## src/rtl/adder_arbiter_if.sv

```systemverilog
// Request/response bundle for the shared-adder arbiter.
// The master side owns the request operands and the response ready;
// the slave side (the arbiter) owns the grants and the registered result.
interface adder_arbiter_if #(
    parameter int WIDTH = 32,
    parameter int NREQ  = 3,
    parameter int IDW   = 2
);
    logic [NREQ-1:0]       req_valid;
    logic [NREQ-1:0]       req_ready;
    logic [NREQ*WIDTH-1:0] req_a;
    logic [NREQ*WIDTH-1:0] req_b;
    logic                  rsp_valid;
    logic                  rsp_ready;
    logic [WIDTH-1:0]      rsp_y;
    logic                  rsp_cout;
    logic [IDW-1:0]        rsp_id;

    modport master (
        output req_valid, req_a, req_b, rsp_ready,
        input  req_ready, rsp_valid, rsp_y, rsp_cout, rsp_id
    );

    modport slave (
        input  req_valid, req_a, req_b, rsp_ready,
        output req_ready, rsp_valid, rsp_y, rsp_cout, rsp_id
    );
endinterface

```

## src/rtl/adder_arbiter.sv

```systemverilog
// Shared unsigned adder with a round-robin arbiter in front of it.
// NREQ requesters offer operand pairs; one is granted per accept cycle,
// its operands are muxed into a single adder, and the sum, carry-out and
// owner ID are registered onto one backpressured response channel.

// Plain ripple-style unsigned adder; carry-out is the MSB of the
// zero-extended sum.
module adder #(
    parameter int WIDTH = 32
) (
    input  logic [WIDTH-1:0] i_a,
    input  logic [WIDTH-1:0] i_b,
    output logic [WIDTH-1:0] o_y,
    output logic             o_cout
);
    assign {o_cout, o_y} = {1'b0, i_a} + {1'b0, i_b};
endmodule

module adder_arbiter #(
    parameter int WIDTH = 32,
    parameter int NREQ  = 3,
    parameter int IDW   = 2
) (
    input  logic             clk,
    input  logic             reset,
    adder_arbiter_if.slave   bus
);
    typedef enum logic {S_IDLE, S_RESP} state_t;

    state_t            r_state;
    state_t            w_state_nxt;
    logic [IDW-1:0]    r_rr_ptr;
    logic              r_rsp_valid;
    logic [WIDTH-1:0]  r_rsp_y;
    logic              r_rsp_cout;
    logic [IDW-1:0]    r_rsp_id;

    logic              w_any;
    logic [IDW-1:0]    w_winner;
    logic [NREQ-1:0]   w_grant;
    logic              w_can_accept;
    logic              w_accept;
    logic [IDW-1:0]    w_ptr_nxt;
    logic [WIDTH-1:0]  w_op_a;
    logic [WIDTH-1:0]  w_op_b;
    logic [WIDTH-1:0]  w_sum;
    logic              w_cout;

    // Round-robin search: first pass covers rr_ptr..NREQ-1, the second
    // pass only fires when nothing was found there, so it covers the wrap.
    always_comb begin
        w_any    = 1'b0;
        w_winner = '0;
        w_grant  = '0;
        for (int i = 0; i < NREQ; i++) begin
            if (!w_any && bus.req_valid[i] && (IDW'(i) >= r_rr_ptr)) begin
                w_any      = 1'b1;
                w_winner   = IDW'(i);
                w_grant[i] = 1'b1;
            end
        end
        for (int i = 0; i < NREQ; i++) begin
            if (!w_any && bus.req_valid[i]) begin
                w_any      = 1'b1;
                w_winner   = IDW'(i);
                w_grant[i] = 1'b1;
            end
        end
    end

    // Steer the winner's operands into the single shared adder.
    always_comb begin
        w_op_a = '0;
        w_op_b = '0;
        for (int i = 0; i < NREQ; i++) begin
            if (IDW'(i) == w_winner) begin
                w_op_a = bus.req_a[i*WIDTH +: WIDTH];
                w_op_b = bus.req_b[i*WIDTH +: WIDTH];
            end
        end
    end

    adder #(.WIDTH(WIDTH)) u_adder (
        .i_a    (w_op_a),
        .i_b    (w_op_b),
        .o_y    (w_sum),
        .o_cout (w_cout)
    );

    // A new operation may enter when the output slot is empty or is
    // being drained this cycle; grants are suppressed during reset.
    assign w_can_accept  = (r_state == S_IDLE) || ((r_state == S_RESP) && bus.rsp_ready);
    assign w_accept      = w_can_accept && w_any && !reset;
    assign w_ptr_nxt     = (w_winner == IDW'(NREQ - 1)) ? '0 : w_winner + IDW'(1);
    assign bus.req_ready = w_accept ? w_grant : '0;

    // Next-state logic for the IDLE/RESP controller.
    always_comb begin
        w_state_nxt = r_state;
        case (r_state)
            S_IDLE: if (w_accept) w_state_nxt = S_RESP;
            S_RESP: begin
                if (w_accept)          w_state_nxt = S_RESP;
                else if (bus.rsp_ready) w_state_nxt = S_IDLE;
            end
            default: w_state_nxt = S_IDLE;
        endcase
    end

    // State, pointer and response registers; the pointer moves only when
    // a request is actually accepted.
    always_ff @(posedge clk) begin
        if (reset) begin
            r_state     <= S_IDLE;
            r_rr_ptr    <= '0;
            r_rsp_valid <= 1'b0;
            r_rsp_y     <= '0;
            r_rsp_cout  <= 1'b0;
            r_rsp_id    <= '0;
        end else begin
            r_state <= w_state_nxt;
            if (w_accept) begin
                r_rsp_y     <= w_sum;
                r_rsp_cout  <= w_cout;
                r_rsp_id    <= w_winner;
                r_rsp_valid <= 1'b1;
                r_rr_ptr    <= w_ptr_nxt;
            end else if ((r_state == S_RESP) && bus.rsp_ready) begin
                r_rsp_valid <= 1'b0;
            end
        end
    end

    assign bus.rsp_valid = r_rsp_valid;
    assign bus.rsp_y     = r_rsp_y;
    assign bus.rsp_cout  = r_rsp_cout;
    assign bus.rsp_id    = r_rsp_id;
endmodule

```

## src/flat_wrapper.sv

```systemverilog
// flat-port wrapper written by rule: the top's interface ports become plain ports
module adder_arbiter_flat 
#(
    parameter int WIDTH = 32,
    parameter int NREQ  = 3,
    parameter int IDW   = 2
)
  (clk, reset, bus_req_valid, bus_req_a, bus_req_b, bus_rsp_ready, bus_req_ready, bus_rsp_valid, bus_rsp_y, bus_rsp_cout, bus_rsp_id);
  adder_arbiter_if #(.WIDTH(WIDTH), .NREQ(NREQ), .IDW(IDW)) bus_i ();
  input  logic clk;
  input  logic reset;
  input wire logic [$bits(bus_i.req_valid)-1:0] bus_req_valid;
  input wire logic [$bits(bus_i.req_a)-1:0] bus_req_a;
  input wire logic [$bits(bus_i.req_b)-1:0] bus_req_b;
  input wire logic [$bits(bus_i.rsp_ready)-1:0] bus_rsp_ready;
  output wire logic [$bits(bus_i.req_ready)-1:0] bus_req_ready;
  output wire logic [$bits(bus_i.rsp_valid)-1:0] bus_rsp_valid;
  output wire logic [$bits(bus_i.rsp_y)-1:0] bus_rsp_y;
  output wire logic [$bits(bus_i.rsp_cout)-1:0] bus_rsp_cout;
  output wire logic [$bits(bus_i.rsp_id)-1:0] bus_rsp_id;
  assign bus_i.req_valid = bus_req_valid;
  assign bus_i.req_a = bus_req_a;
  assign bus_i.req_b = bus_req_b;
  assign bus_i.rsp_ready = bus_rsp_ready;
  assign bus_req_ready = bus_i.req_ready;
  assign bus_rsp_valid = bus_i.rsp_valid;
  assign bus_rsp_y = bus_i.rsp_y;
  assign bus_rsp_cout = bus_i.rsp_cout;
  assign bus_rsp_id = bus_i.rsp_id;
  adder_arbiter #(.WIDTH(WIDTH), .NREQ(NREQ), .IDW(IDW)) u_core (.clk(clk), .reset(reset), .bus(bus_i));
endmodule
```

## config.mk

```make
export PLATFORM = asap7
export DESIGN_NAME = adder_arbiter_flat
export DESIGN_NICKNAME = d
export VERILOG_FILES = /design/src/rtl/adder_arbiter_if.sv /design/src/rtl/adder_arbiter.sv /design/src/flat_wrapper.sv
export SDC_FILE = /design/constraint.sdc
export NUM_CORES = 1
export LEC_CHECK = 0
export CORE_ASPECT_RATIO = 1.2
export CORE_UTILIZATION = 55
export CORNER = BC
export DETAILED_ROUTE_END_ITERATION = 6
export DONT_BUFFER_PORTS = 1
export GPL_ROUTABILITY_DRIVEN = 1
export PLACE_DENSITY = 0.76
export SLEW_MARGIN = 20
export SYNTH_ARGS = -nofsm -noshare
export SYNTH_HDL_FRONTEND = slang
export SYNTH_SLANG_ARGS = --single-unit
export TNS_END_PERCENT = 50
```

## constraint.sdc

```tcl
# times in ps, capacitances in fF
create_clock -name clk -period 320 [get_ports clk]
set_input_delay 16 -clock clk [delete_from_list [all_inputs] [get_ports clk]]
set_output_delay 16 -clock clk [all_outputs]
set_load 5 [all_outputs]
```

==> flow_summary.yaml, run 1 <==
synth:
  yosysMostFrequentCell: "INVx1"
  synth_area_per_cell_um2: 0.114
  ys_seq_elements: 38
  synth_comb_area_leader: "compound AO/OA/AOI/OAI gates"
  synth-adder-area-share_pct: 3.38
  async_flop_share_pct: 0
  yosys.area.top_type: "DFFHQNx1"
  synth_nets: 969
  yosys.area_share.xor_xnor_pct: 9.70
  yosys_warnings: 1
  yosys_most_used_dff: "DFFHQNx1"
  synthTopCellsByArea: "DFFHQNx1 13%, AND2x2 8.3%, AO21x1 7.8%, OA211x2 7.3%, XOR2x2 7.3%"
  seq_area_frac_synth_pct: 12.6
  syn_area_um2: 87.6
  yosys.area_share.simple_pct: 23.8
  synthCells: 770
  synth_cell_types: 45
  synth_compound_area_share_pct: 41.0
  synth_top_area_share_pct: 12.6
  synth_common_cells: "85 x INVx1, 83 x AND2x2, 78 x AO21x1"
floorplanning:
  die_y_um: 15.8
  die_x_um: 13.5
  start_util_pct: 56.7
  num_rows: 50
  core_area_um2: 155
  die_area_um2: 214
  io_pins: 237
routing:
  drc: 0
  via_per_inst: 8.37
  antenna_left: 0
  drt_iter0_markers: 248
  routed_wl_um: 2540
  wl_per_cell_um: 2.55
  vias: 8354
  drtPass1Iterations: 4
global_route:
  grt_pass1_wl_um: 3850
  grt_pass1_vias: 7919
  grt_max_degree: 37
  grt.total_usage_pct: 13.9
  gr-usage-m3_pct: 29.2
  globalRoutem2Util_pct: 26.9
  busiest_layer: "M3"
  grt.m4_usage_pct: 5.71
  grt_overflow: 0
clock_tree:
  cts_buffers: 5
  cts-root-buf: "BUFx4"
  clockBufferDepth: 2
  clk_latency_ps: 43
  clock_sinks: 38
  clk_pin_slew_ps: 19
  htreeDepth: 2
  cts_tree: "built"
finish:
  post_layout_nonfiller_instances: 998
  fillCellCount: 770
  area_growth_pct: 18.7
  stdcell_area_um2: 104
  num_antenna_cells: 0
  drive_above_1_share_pct: 57.5
  utilization_pct: 67.3
  fin_nets: 1096
place:
  placed_area_um2: 100
  dp_cells: 967
  pre_cts_ws_ps: -36.4
  hpwl_um: 2100
  port_buffers: 0
  place_congestion: 0.646
power_and_ir_drop:
  leakage_nw: 72.0
  power_mw: 1.54
  power.density_nw_per_um2: 14800
  peakVddDrop_mv: 3.67
outcome:
  status: "finished, violations left"
  violations: "setup timing"
worst_setup_path:
  required_ps: 356
  path_buf_inv: 3
  cp_cell_sequence: "BUFx6f > AO221x2 > BUFx6f > BUFx6f > AO32x1 > AO21x2 > XOR2x2 > AND4x1 > AO211x2 > OA21x2 > AO21x2 > XOR2x2 > AO21x1"
  crit_path_max_incr_delay_ps: 46
  worstSetupEndpointType: "flip-flop"
  reg2reg_slack_ps: -36
  r2r-start: "u_core.r_rr_ptr[0]$_SDFFE_PP0P_"
  crit_start: "u_core.r_rr_ptr[0]$_SDFFE_PP0P_"
  crit_end: "u_core.bus.rsp_y[22]$_SDFFE_PP0P_"
  path_common_cell: "BUFx6f"
  reg2reg_depth: 13
  reg2reg_to: "u_core.bus.rsp_y[22]$_SDFFE_PP0P_"
  cp_num_cells: 13
  cp.arrival_ps: 392
  slowest_stage: "DFFHQNx1"
  critPathTopFamily: "compound AO/OA/AOI/OAI gates"
  start_kind: "flip-flop"
  cp_max_fo: 14
  path_class: "flip-flop to flip-flop"
sta:
  period_minus_slack_ps: 356
  setup_tns_ps: -541
  whs_ps: 2.18
  worst_pin_slew_ps: 120
  setup_ws_ps: -35.6
  slew_viol_final: 0
  rsz0062_at_grt: "yes"
  finalSetupViolCount: 25
  hold_viol_final: 0
  max_freq_ghz: 2.81
  slew_headroom_pct: 62.5
  finClkSkew_ps: 2.88
  period_share_pct: 111
min_path:
  min_path_type: "primary input to flip-flop"
flow_run:
  max_cap_viol_count: 0
registers in the layout, indices dropped and copies added, names as in the netlist:
| register | flops |
|---|---|
| u_core.bus.rsp_id | 2 |
| u_core.r_rr_ptr | 1 |
| u_core.bus.rsp_cout | 1 |
| u_core.bus.rsp_y | 32 |
| u_core.bus.rsp_valid | 1 |
| u_core.r_state | 1 |
metal layers:
layer	wire length, um	vias to the layer above
M1	-	3069
M2	764	4325
M3	1220	774
M4	363	182
M5	197	4
M6	0	0
M7	0	-
where the power goes:
part | internal, mW | switching [mW]
Clock | 0.0484 | 0.0683
Combinational | 0.600 | 0.542
Sequential | 0.262 | 0.0169
what timing repair did:
| item | in CTS | in global routing |
|---|---|---|
| setup endpoints to repair | 25 | 26 |
| cloned | 3 | 1 |
| setup buffers | 14 | 1 |
| hold buffers | 4 | 0 |
| endpoints found under the hold margin | 8 | 0 |
| resized for setup | 27 | 7 |
| pin swaps | 32 | 3 |
cell families after synthesis:
family	count (synthesis)
flops	38
simple gates	230
buf+inv	139
fa+ha+maj	22
compound gates	288
xor+xnor	53
how the worst min path moves through the flow:
stage / startpoint / endpoint / slack [ps] / depth (start not counted)
after floorplan: bus_rsp_ready / u_core.r_state$_SDFF_PP0_ / 28 / 2
after global placement: reset / u_core.bus.rsp_y[5]$_SDFFE_PP0P_ / 24 / 2
after detailed placement: reset / u_core.bus.rsp_y[5]$_SDFFE_PP0P_ / 25 / 2
after CTS: bus_req_valid[0] / u_core.r_rr_ptr[0]$_SDFFE_PP0P_ / 0.7 / 2
after global routing: bus_req_valid[0] / u_core.r_rr_ptr[0]$_SDFFE_PP0P_ / -0.01 / 2
final: bus_req_valid[0] / u_core.r_rr_ptr[0]$_SDFFE_PP0P_ / 2 / 2
layout by cell type (no fill, tap or decap), types with 6 or more instances in the layout:
master    count
AND2x2       77
AND2x4        6
AND3x1       33
AND4x1        7
AO211x2       6
AO21x1       70
AO21x2       14
AO221x1      10
AO222x2      13
AO31x2       12
AO32x1       33
AOI211x1      7
AOI21x1       6
BUFx3       142
BUFx6f       25
DFFHQNx1     37
INVx1        84
MAJx2        21
NAND2x1      35
NOR2x1       21
OA211x2      55
OA21x2       25
OA222x2      10
OAI21x1      11
OR2x2        19
OR3x1        13
XNOR2x2      13
XOR2x2       40
area by class of cell:
cell class / instances / area (um^2) / share of cell area, %
clock buffers: 6 / 0.627 / 0.603
well taps: 100 / 2.92 / 2.80
flip-flops and latches: 38 / 11.1 / 10.7
inverters: 88 / 3.94 / 3.79
multi-input cells: 593 / 68.9 / 66.3
repair buffers: 171 / 16.4 / 15.7
clock inverters: 2 / 0.146 / 0.140
Note: power is estimated with default switching activity, not from simulation.
==> run 2, diff against run 1 <==
--- a/config.mk
+++ b/config.mk
@@ -6,12 +6,12 @@
 export NUM_CORES = 1
 export LEC_CHECK = 0
 export CORE_ASPECT_RATIO = 1.2
-export CORE_UTILIZATION = 55
+export CORE_UTILIZATION = 59
 export CORNER = BC
 export DETAILED_ROUTE_END_ITERATION = 6
 export DONT_BUFFER_PORTS = 1
 export GPL_ROUTABILITY_DRIVEN = 1
-export PLACE_DENSITY = 0.76
+export PLACE_DENSITY = 0.8
 export SLEW_MARGIN = 20
 export SYNTH_ARGS = -nofsm -noshare
 export SYNTH_HDL_FRONTEND = slang
==> flow_summary.yaml, run 2 (synthesized netlist as in run 1, its figures left out) <==
outcome:
  status: "finished, violations left"
  violations: "setup timing"
global_route:
  grt_max_degree: 37
  grt_pass1_vias: 7884
  grt.total_usage_pct: 14.5
  grt_overflow: 0
  grt_pass1_wl_um: 3820
clock_tree:
  clk_pin_slew_ps: 21
  cts-root-buf: "BUFx4"
  cts_buffers: 5
  clockBufferDepth: 2
  clk_latency_ps: 45
  clock_sinks: 38
  cts_tree: "built"
  htreeDepth: 2
worst_setup_path:
  reg2reg_to: "u_core.bus.rsp_y[28]$_SDFFE_PP0P_"
  required_ps: 357
  worstSetupEndpointType: "flip-flop"
  cp.arrival_ps: 393
  reg2reg_slack_ps: -35
  path_class: "flip-flop to flip-flop"
  cp_max_fo: 7
  reg2reg_depth: 15
  start_kind: "flip-flop"
  r2r-start: "u_core.r_rr_ptr[0]$_SDFFE_PP0P_"
routing:
  vias: 8303
  drt_iter0_markers: 207
  routed_wl_um: 2580
  drtPass1Iterations: 4
  drc: 0
  via_per_inst: 8.32
  wl_per_cell_um: 2.58
  antenna_left: 0
power_and_ir_drop:
  swShare_pct: 41.1
  power_frac_clock_pct: 7.8
  switchingPower_mw: 0.631
  intPower_mw: 0.904
  power.density_nw_per_um2: 14800
  peakVddDrop_mv: 6.67
  seqPwrFrac_pct: 18.2
  comb_power_share_pct: 74.1
  leakage_nw: 71.8
finish:
  drive_above_1_share_pct: 57.2
  utilization_pct: 70.9
  layout_common_cells: "145 x BUFx3, 85 x INVx1, 78 x AND2x2"
  area_growth_pct: 18.5
  largest_register_ffs: 32
  fillCellCount: 745
  stdcell_area_um2: 104
  mostFrequentLayoutCell: "BUFx3"
  fin_nets: 1098
  num_antenna_cells: 0
  post_layout_nonfiller_instances: 998
floorplanning:
  die_x_um: 13.1
  die_y_um: 15.3
  start_util_pct: 59.8
  num_rows: 49
  io_pins: 237
  die_area_um2: 201
  core_area_um2: 146
min_path:
  worstHoldStart: "bus_req_valid[0]"
  hold_depth: 2
  min_path_type: "primary input to flip-flop"
  hold_path_end: "u_core.r_rr_ptr[0]$_SDFFE_PP0P_"
sta:
  hold_viol_final: 0
  finClkSkew_ps: 4.06
  whs_ps: 0.150
  finalSetupViolCount: 27
  period_share_pct: 111
  max_freq_ghz: 2.81
  setup_ws_ps: -35.3
  period_minus_slack_ps: 355
  worst_pin_slew_ps: 121
  slew_headroom_pct: 62.0
  rsz0062_at_grt: "yes"
  slew_viol_final: 0
place:
  port_buffers: 0
  hpwl_um: 2100
  dp_cells: 974
  place_congestion: 0.628
  placed_area_um2: 101
flow_run:
  max_cap_viol_count: 0
run 2: routing by layer:
| layer | wire [um] | global-route usage (%) | share of wire (%) |
|---|---|---|---|
| M7 | 0 | 0 | 0 |
| M6 | 0 | 0 | 0 |
| M5 | 198 | 5.92 | 7.7 |
| M4 | 383 | 6.83 | 15 |
| M3 | 1270 | 31.0 | 49 |
| M2 | 728 | 26.4 | 28 |
run 2: critical path, cell delays in order (launching register included):
cell and delay, ps:
DFFHQNx1 47, BUFx3 17, AO221x2 31, BUFx6f 18, AND2x4 15, OA31x2 22
AND2x4 15, FAx1 15, INVx1 10, MAJx2 18, MAJx2 20, AO211x2 24
AO32x1 22, AND4x2 32, OA21x2 19, OA31x2 19
run 2: what timing repair did:
item	CTS	global route
setup buffers	4	3
hold buffers	4	0
setup endpoints to repair	27	27
cloned	3	2
gates resized for setup	9	13
pin swaps	22	33
endpoints found under the hold margin	8	0
run 2: through the flow:
stage | setup TNS [ps] | power [mW] | setup slack, ps
after detailed placement | -826 | 1.39 | -39.6
final | -667 | 1.53 | -35.3
after CTS | -554 | 1.52 | -28.9
after global routing | -785 | 1.57 | -38.5
after global placement | -650 | 1.38 | -33.6
after floorplan | -268 | 1.14 | -35.3
run 2: worst max-delay path by stage:
stage,start,to,slack (ps),cells past startpoint
2_1_floorplan,u_core.bus.rsp_id[0]$_SDFFE_PP0P_,u_core.bus.rsp_y[28]$_SDFFE_PP0P_,-35,16
3_3_place_gp,u_core.r_rr_ptr[0]$_SDFFE_PP0P_,u_core.bus.rsp_y[31]$_SDFFE_PP0P_,-34,14
3_5_place_dp,u_core.r_rr_ptr[0]$_SDFFE_PP0P_,u_core.bus.rsp_y[31]$_SDFFE_PP0P_,-40,14
4_1_cts,u_core.r_rr_ptr[0]$_SDFFE_PP0P_,u_core.bus.rsp_cout$_SDFFE_PP0P_,-29,15
5_1_grt,u_core.r_rr_ptr[0]$_SDFFE_PP0P_,u_core.bus.rsp_y[24]$_SDFFE_PP0P_,-39,13
6_report,u_core.r_rr_ptr[0]$_SDFFE_PP0P_,u_core.bus.rsp_y[28]$_SDFFE_PP0P_,-35,15
run 2: cell type report:
| type | instances | area [um^2] | area share (%) |
|---|---|---|---|
| multi-input combinational | 593 | 68.9 | 66.4 |
| inverter | 88 | 3.92 | 3.78 |
| clock inverter | 2 | 0.146 | 0.140 |
| tap | 98 | 2.86 | 2.75 |
| sequential | 38 | 11.1 | 10.7 |
| timing repair buffer | 173 | 16.3 | 15.7 |
| clock buffer | 6 | 0.627 | 0.604 |
run 2: power by group through the flow:
stage	Clock (mW)	Sequential, mW	Combinational [mW]
2_1_floorplan	0	0.285	0.858
4_1_cts	0.118	0.280	1.12
3_3_place_gp	0	0.286	1.09
5_1_grt	0.123	0.281	1.17
6_report	0.119	0.279	1.14
3_5_place_dp	0	0.287	1.11
==> run 3, diff against run 2 <==
--- a/config.mk
+++ b/config.mk
@@ -6,12 +6,13 @@
 export NUM_CORES = 1
 export LEC_CHECK = 0
 export CORE_ASPECT_RATIO = 1.2
-export CORE_UTILIZATION = 59
+export CORE_UTILIZATION = 60
 export CORNER = BC
+export CTS_BUF_LIST = BUFx8_ASAP7_75t_R
 export DETAILED_ROUTE_END_ITERATION = 6
 export DONT_BUFFER_PORTS = 1
 export GPL_ROUTABILITY_DRIVEN = 1
-export PLACE_DENSITY = 0.8
+export PLACE_DENSITY = 0.81
 export SLEW_MARGIN = 20
 export SYNTH_ARGS = -nofsm -noshare
 export SYNTH_HDL_FRONTEND = slang
==> flow_summary.yaml, run 3 (synthesized netlist as in run 1, its figures left out) <==
outcome:
  status: "finished, violations left"
  violations: "setup timing"
global_route:
  grt_max_degree: 44
  grt.total_usage_pct: 15.0
  grt_pass1_vias: 7909
  grt_pass1_wl_um: 3820
  grt_overflow: 0
worst_setup_path:
  r2r-start: "u_core.r_rr_ptr[0]$_SDFFE_PP0P_"
  worstSetupEndpointType: "flip-flop"
  path_class: "flip-flop to flip-flop"
  required_ps: 350
  reg2reg_to: "u_core.bus.rsp_y[28]$_SDFFE_PP0P_"
  cp_max_fo: 7
  start_kind: "flip-flop"
  cp.arrival_ps: 383
  reg2reg_slack_ps: -33
  reg2reg_depth: 16
place:
  placed_area_um2: 101
  hpwl_um: 2060
  pre_cts_ws_ps: -34.8
  place_congestion: 0.649
  port_buffers: 0
floorplanning:
  die_area_um2: 199
  start_util_pct: 61.7
  num_rows: 48
  io_pins: 237
  die_x_um: 13.0
  die_y_um: 15.2
  core_area_um2: 142
routing:
  routed_wl_um: 2530
  wl_per_cell_um: 2.55
  wl_m3_um: 1260
  highest_layer: "M5"
  m2Wirelength_um: 710
  wl_m4_um: 393
  drt_iter0_markers: 248
  drc: 0
  via_per_inst: 8.42
  vias: 8348
  drtPass1Iterations: 4
  antenna_left: 0
finish:
  mostFrequentLayoutCell: "BUFx3"
  fillCellCount: 659
  fin_nets: 1093
  stdcell_area_um2: 104
  largest_register_ffs: 32
  area_growth_pct: 18.7
  layout_common_cells: "142 x BUFx3, 85 x INVx1, 78 x AND2x2"
  utilization_pct: 73.2
  num_antenna_cells: 0
  drive_above_1_share_pct: 57.2
sta:
  period_minus_slack_ps: 353
  finClkSkew_ps: 2.05
  period_share_pct: 110
  rsz0062_at_grt: "yes"
  max_freq_ghz: 2.83
  worst_pin_slew_ps: 79.5
  slew_headroom_pct: 75.2
  hold_viol_final: 0
  slew_viol_final: 0
  finalSetupViolCount: 25
  whs_ps: 4.91
  setup_ws_ps: -33.2
clock_tree:
  clk_pin_slew_ps: 13
  cts_tree: "built"
  clk_latency_ps: 38
  clock_sinks: 38
  clockBufferDepth: 2
  cts_buffers: 5
  cts-root-buf: "BUFx8"
  htreeDepth: 2
power_and_ir_drop:
  peakVddDrop_mv: 9.53
  power.density_nw_per_um2: 15300
  leakage_nw: 71.8
min_path:
  hold_depth: 3
  min_path_type: "primary input to flip-flop"
  hold_path_end: "u_core.r_state$_SDFF_PP0_"
  worstHoldStart: "bus_rsp_ready"
flow_run:
  max_cap_viol_count: 0
==> run 3: cell count changes in the layout (fill, tap and decap cells not counted), moves of 2 or more <==
cell / change
AO21x1: -4
AO21x2: +4
BUFx2: -5
BUFx3: -3
BUFx4: -5
BUFx6f: +3
BUFx8: +6
INVx3: -2
==> run 3: worst max-delay path by stage <==
| stage | cells after the start | slack (ps) | startpoint | end |
|---|---|---|---|---|
| 2_1_floorplan | 16 | -35 | u_core.bus.rsp_id[0]$_SDFFE_PP0P_ | u_core.bus.rsp_y[28]$_SDFFE_PP0P_ |
| 3_3_place_gp | 15 | -28 | u_core.r_rr_ptr[0]$_SDFFE_PP0P_ | u_core.bus.rsp_y[28]$_SDFFE_PP0P_ |
| 3_5_place_dp | 12 | -35 | u_core.r_rr_ptr[0]$_SDFFE_PP0P_ | u_core.bus.rsp_y[28]$_SDFFE_PP0P_ |
| 4_1_cts | 16 | -29 | u_core.r_rr_ptr[0]$_SDFFE_PP0P_ | u_core.bus.rsp_y[29]$_SDFFE_PP0P_ |
| 5_1_grt | 16 | -39 | u_core.r_rr_ptr[0]$_SDFFE_PP0P_ | u_core.bus.rsp_y[29]$_SDFFE_PP0P_ |
| 6_report | 16 | -33 | u_core.r_rr_ptr[0]$_SDFFE_PP0P_ | u_core.bus.rsp_y[28]$_SDFFE_PP0P_ |
==> run 3: metrics by stage <==
step / total power [mW] / setup TNS, ps / cells
floorplan: 1.14 / -268 / 770
global placement: 1.38 / -434 / 969
detailed placement: 1.40 / -609 / 969
CTS: 1.58 / -428 / 990
global route: 1.63 / -630 / 991
finish: 1.59 / -466 / 991
==> run 3: cell type report <==
cell class                 count  area (um^2)  area share [%]
sequential                    38         11.1            10.7
timing repair buffer         168         16.1            15.5
clock inverter                 2        0.146           0.140
tap                           96         2.80            2.69
inverter                      88         3.92            3.77
multi-input combinational    593         68.9            66.2
clock buffer                   6         1.05            1.01
==> run 3: repair_timing <==
item	4_1_cts	5_1_grt
pin swaps	24	11
setup buffers	8	1
hold buffers	2	0
endpoints found under the setup margin	25	26
hold endpoints to repair	8	0
gates resized for setup	16	6
cloned	3	1
==> run 3: critical path: stages (launching register included) <==
cell	delay, ps
DFFHQNx1	38
BUFx3	21
BUFx6f	15
AOI21x1	10
OA211x2	26
AND2x2	17
OA31x2	21
AND2x4	15
FAx1	15
INVx1	9
MAJx2	18
MAJx2	20
AO211x2	24
AO32x1	21
AND4x2	31
OA21x2	19
OA31x2	19
==> run 3: power breakdown <==
group          switching (mW)  internal (mW)
Combinational           0.545          0.601
Sequential             0.0166          0.264
Clock                  0.0727         0.0877
Total                   0.635          0.952
==> run 3: routing by layer <==
layer | GRT usage (%) | vias up
M7 | 0 | -
M6 | 0 | 0
M5 | 5.30 | 0
M4 | 6.45 | 167
M3 | 32.2 | 829
M2 | 28.8 | 4289
M1 | - | 3063
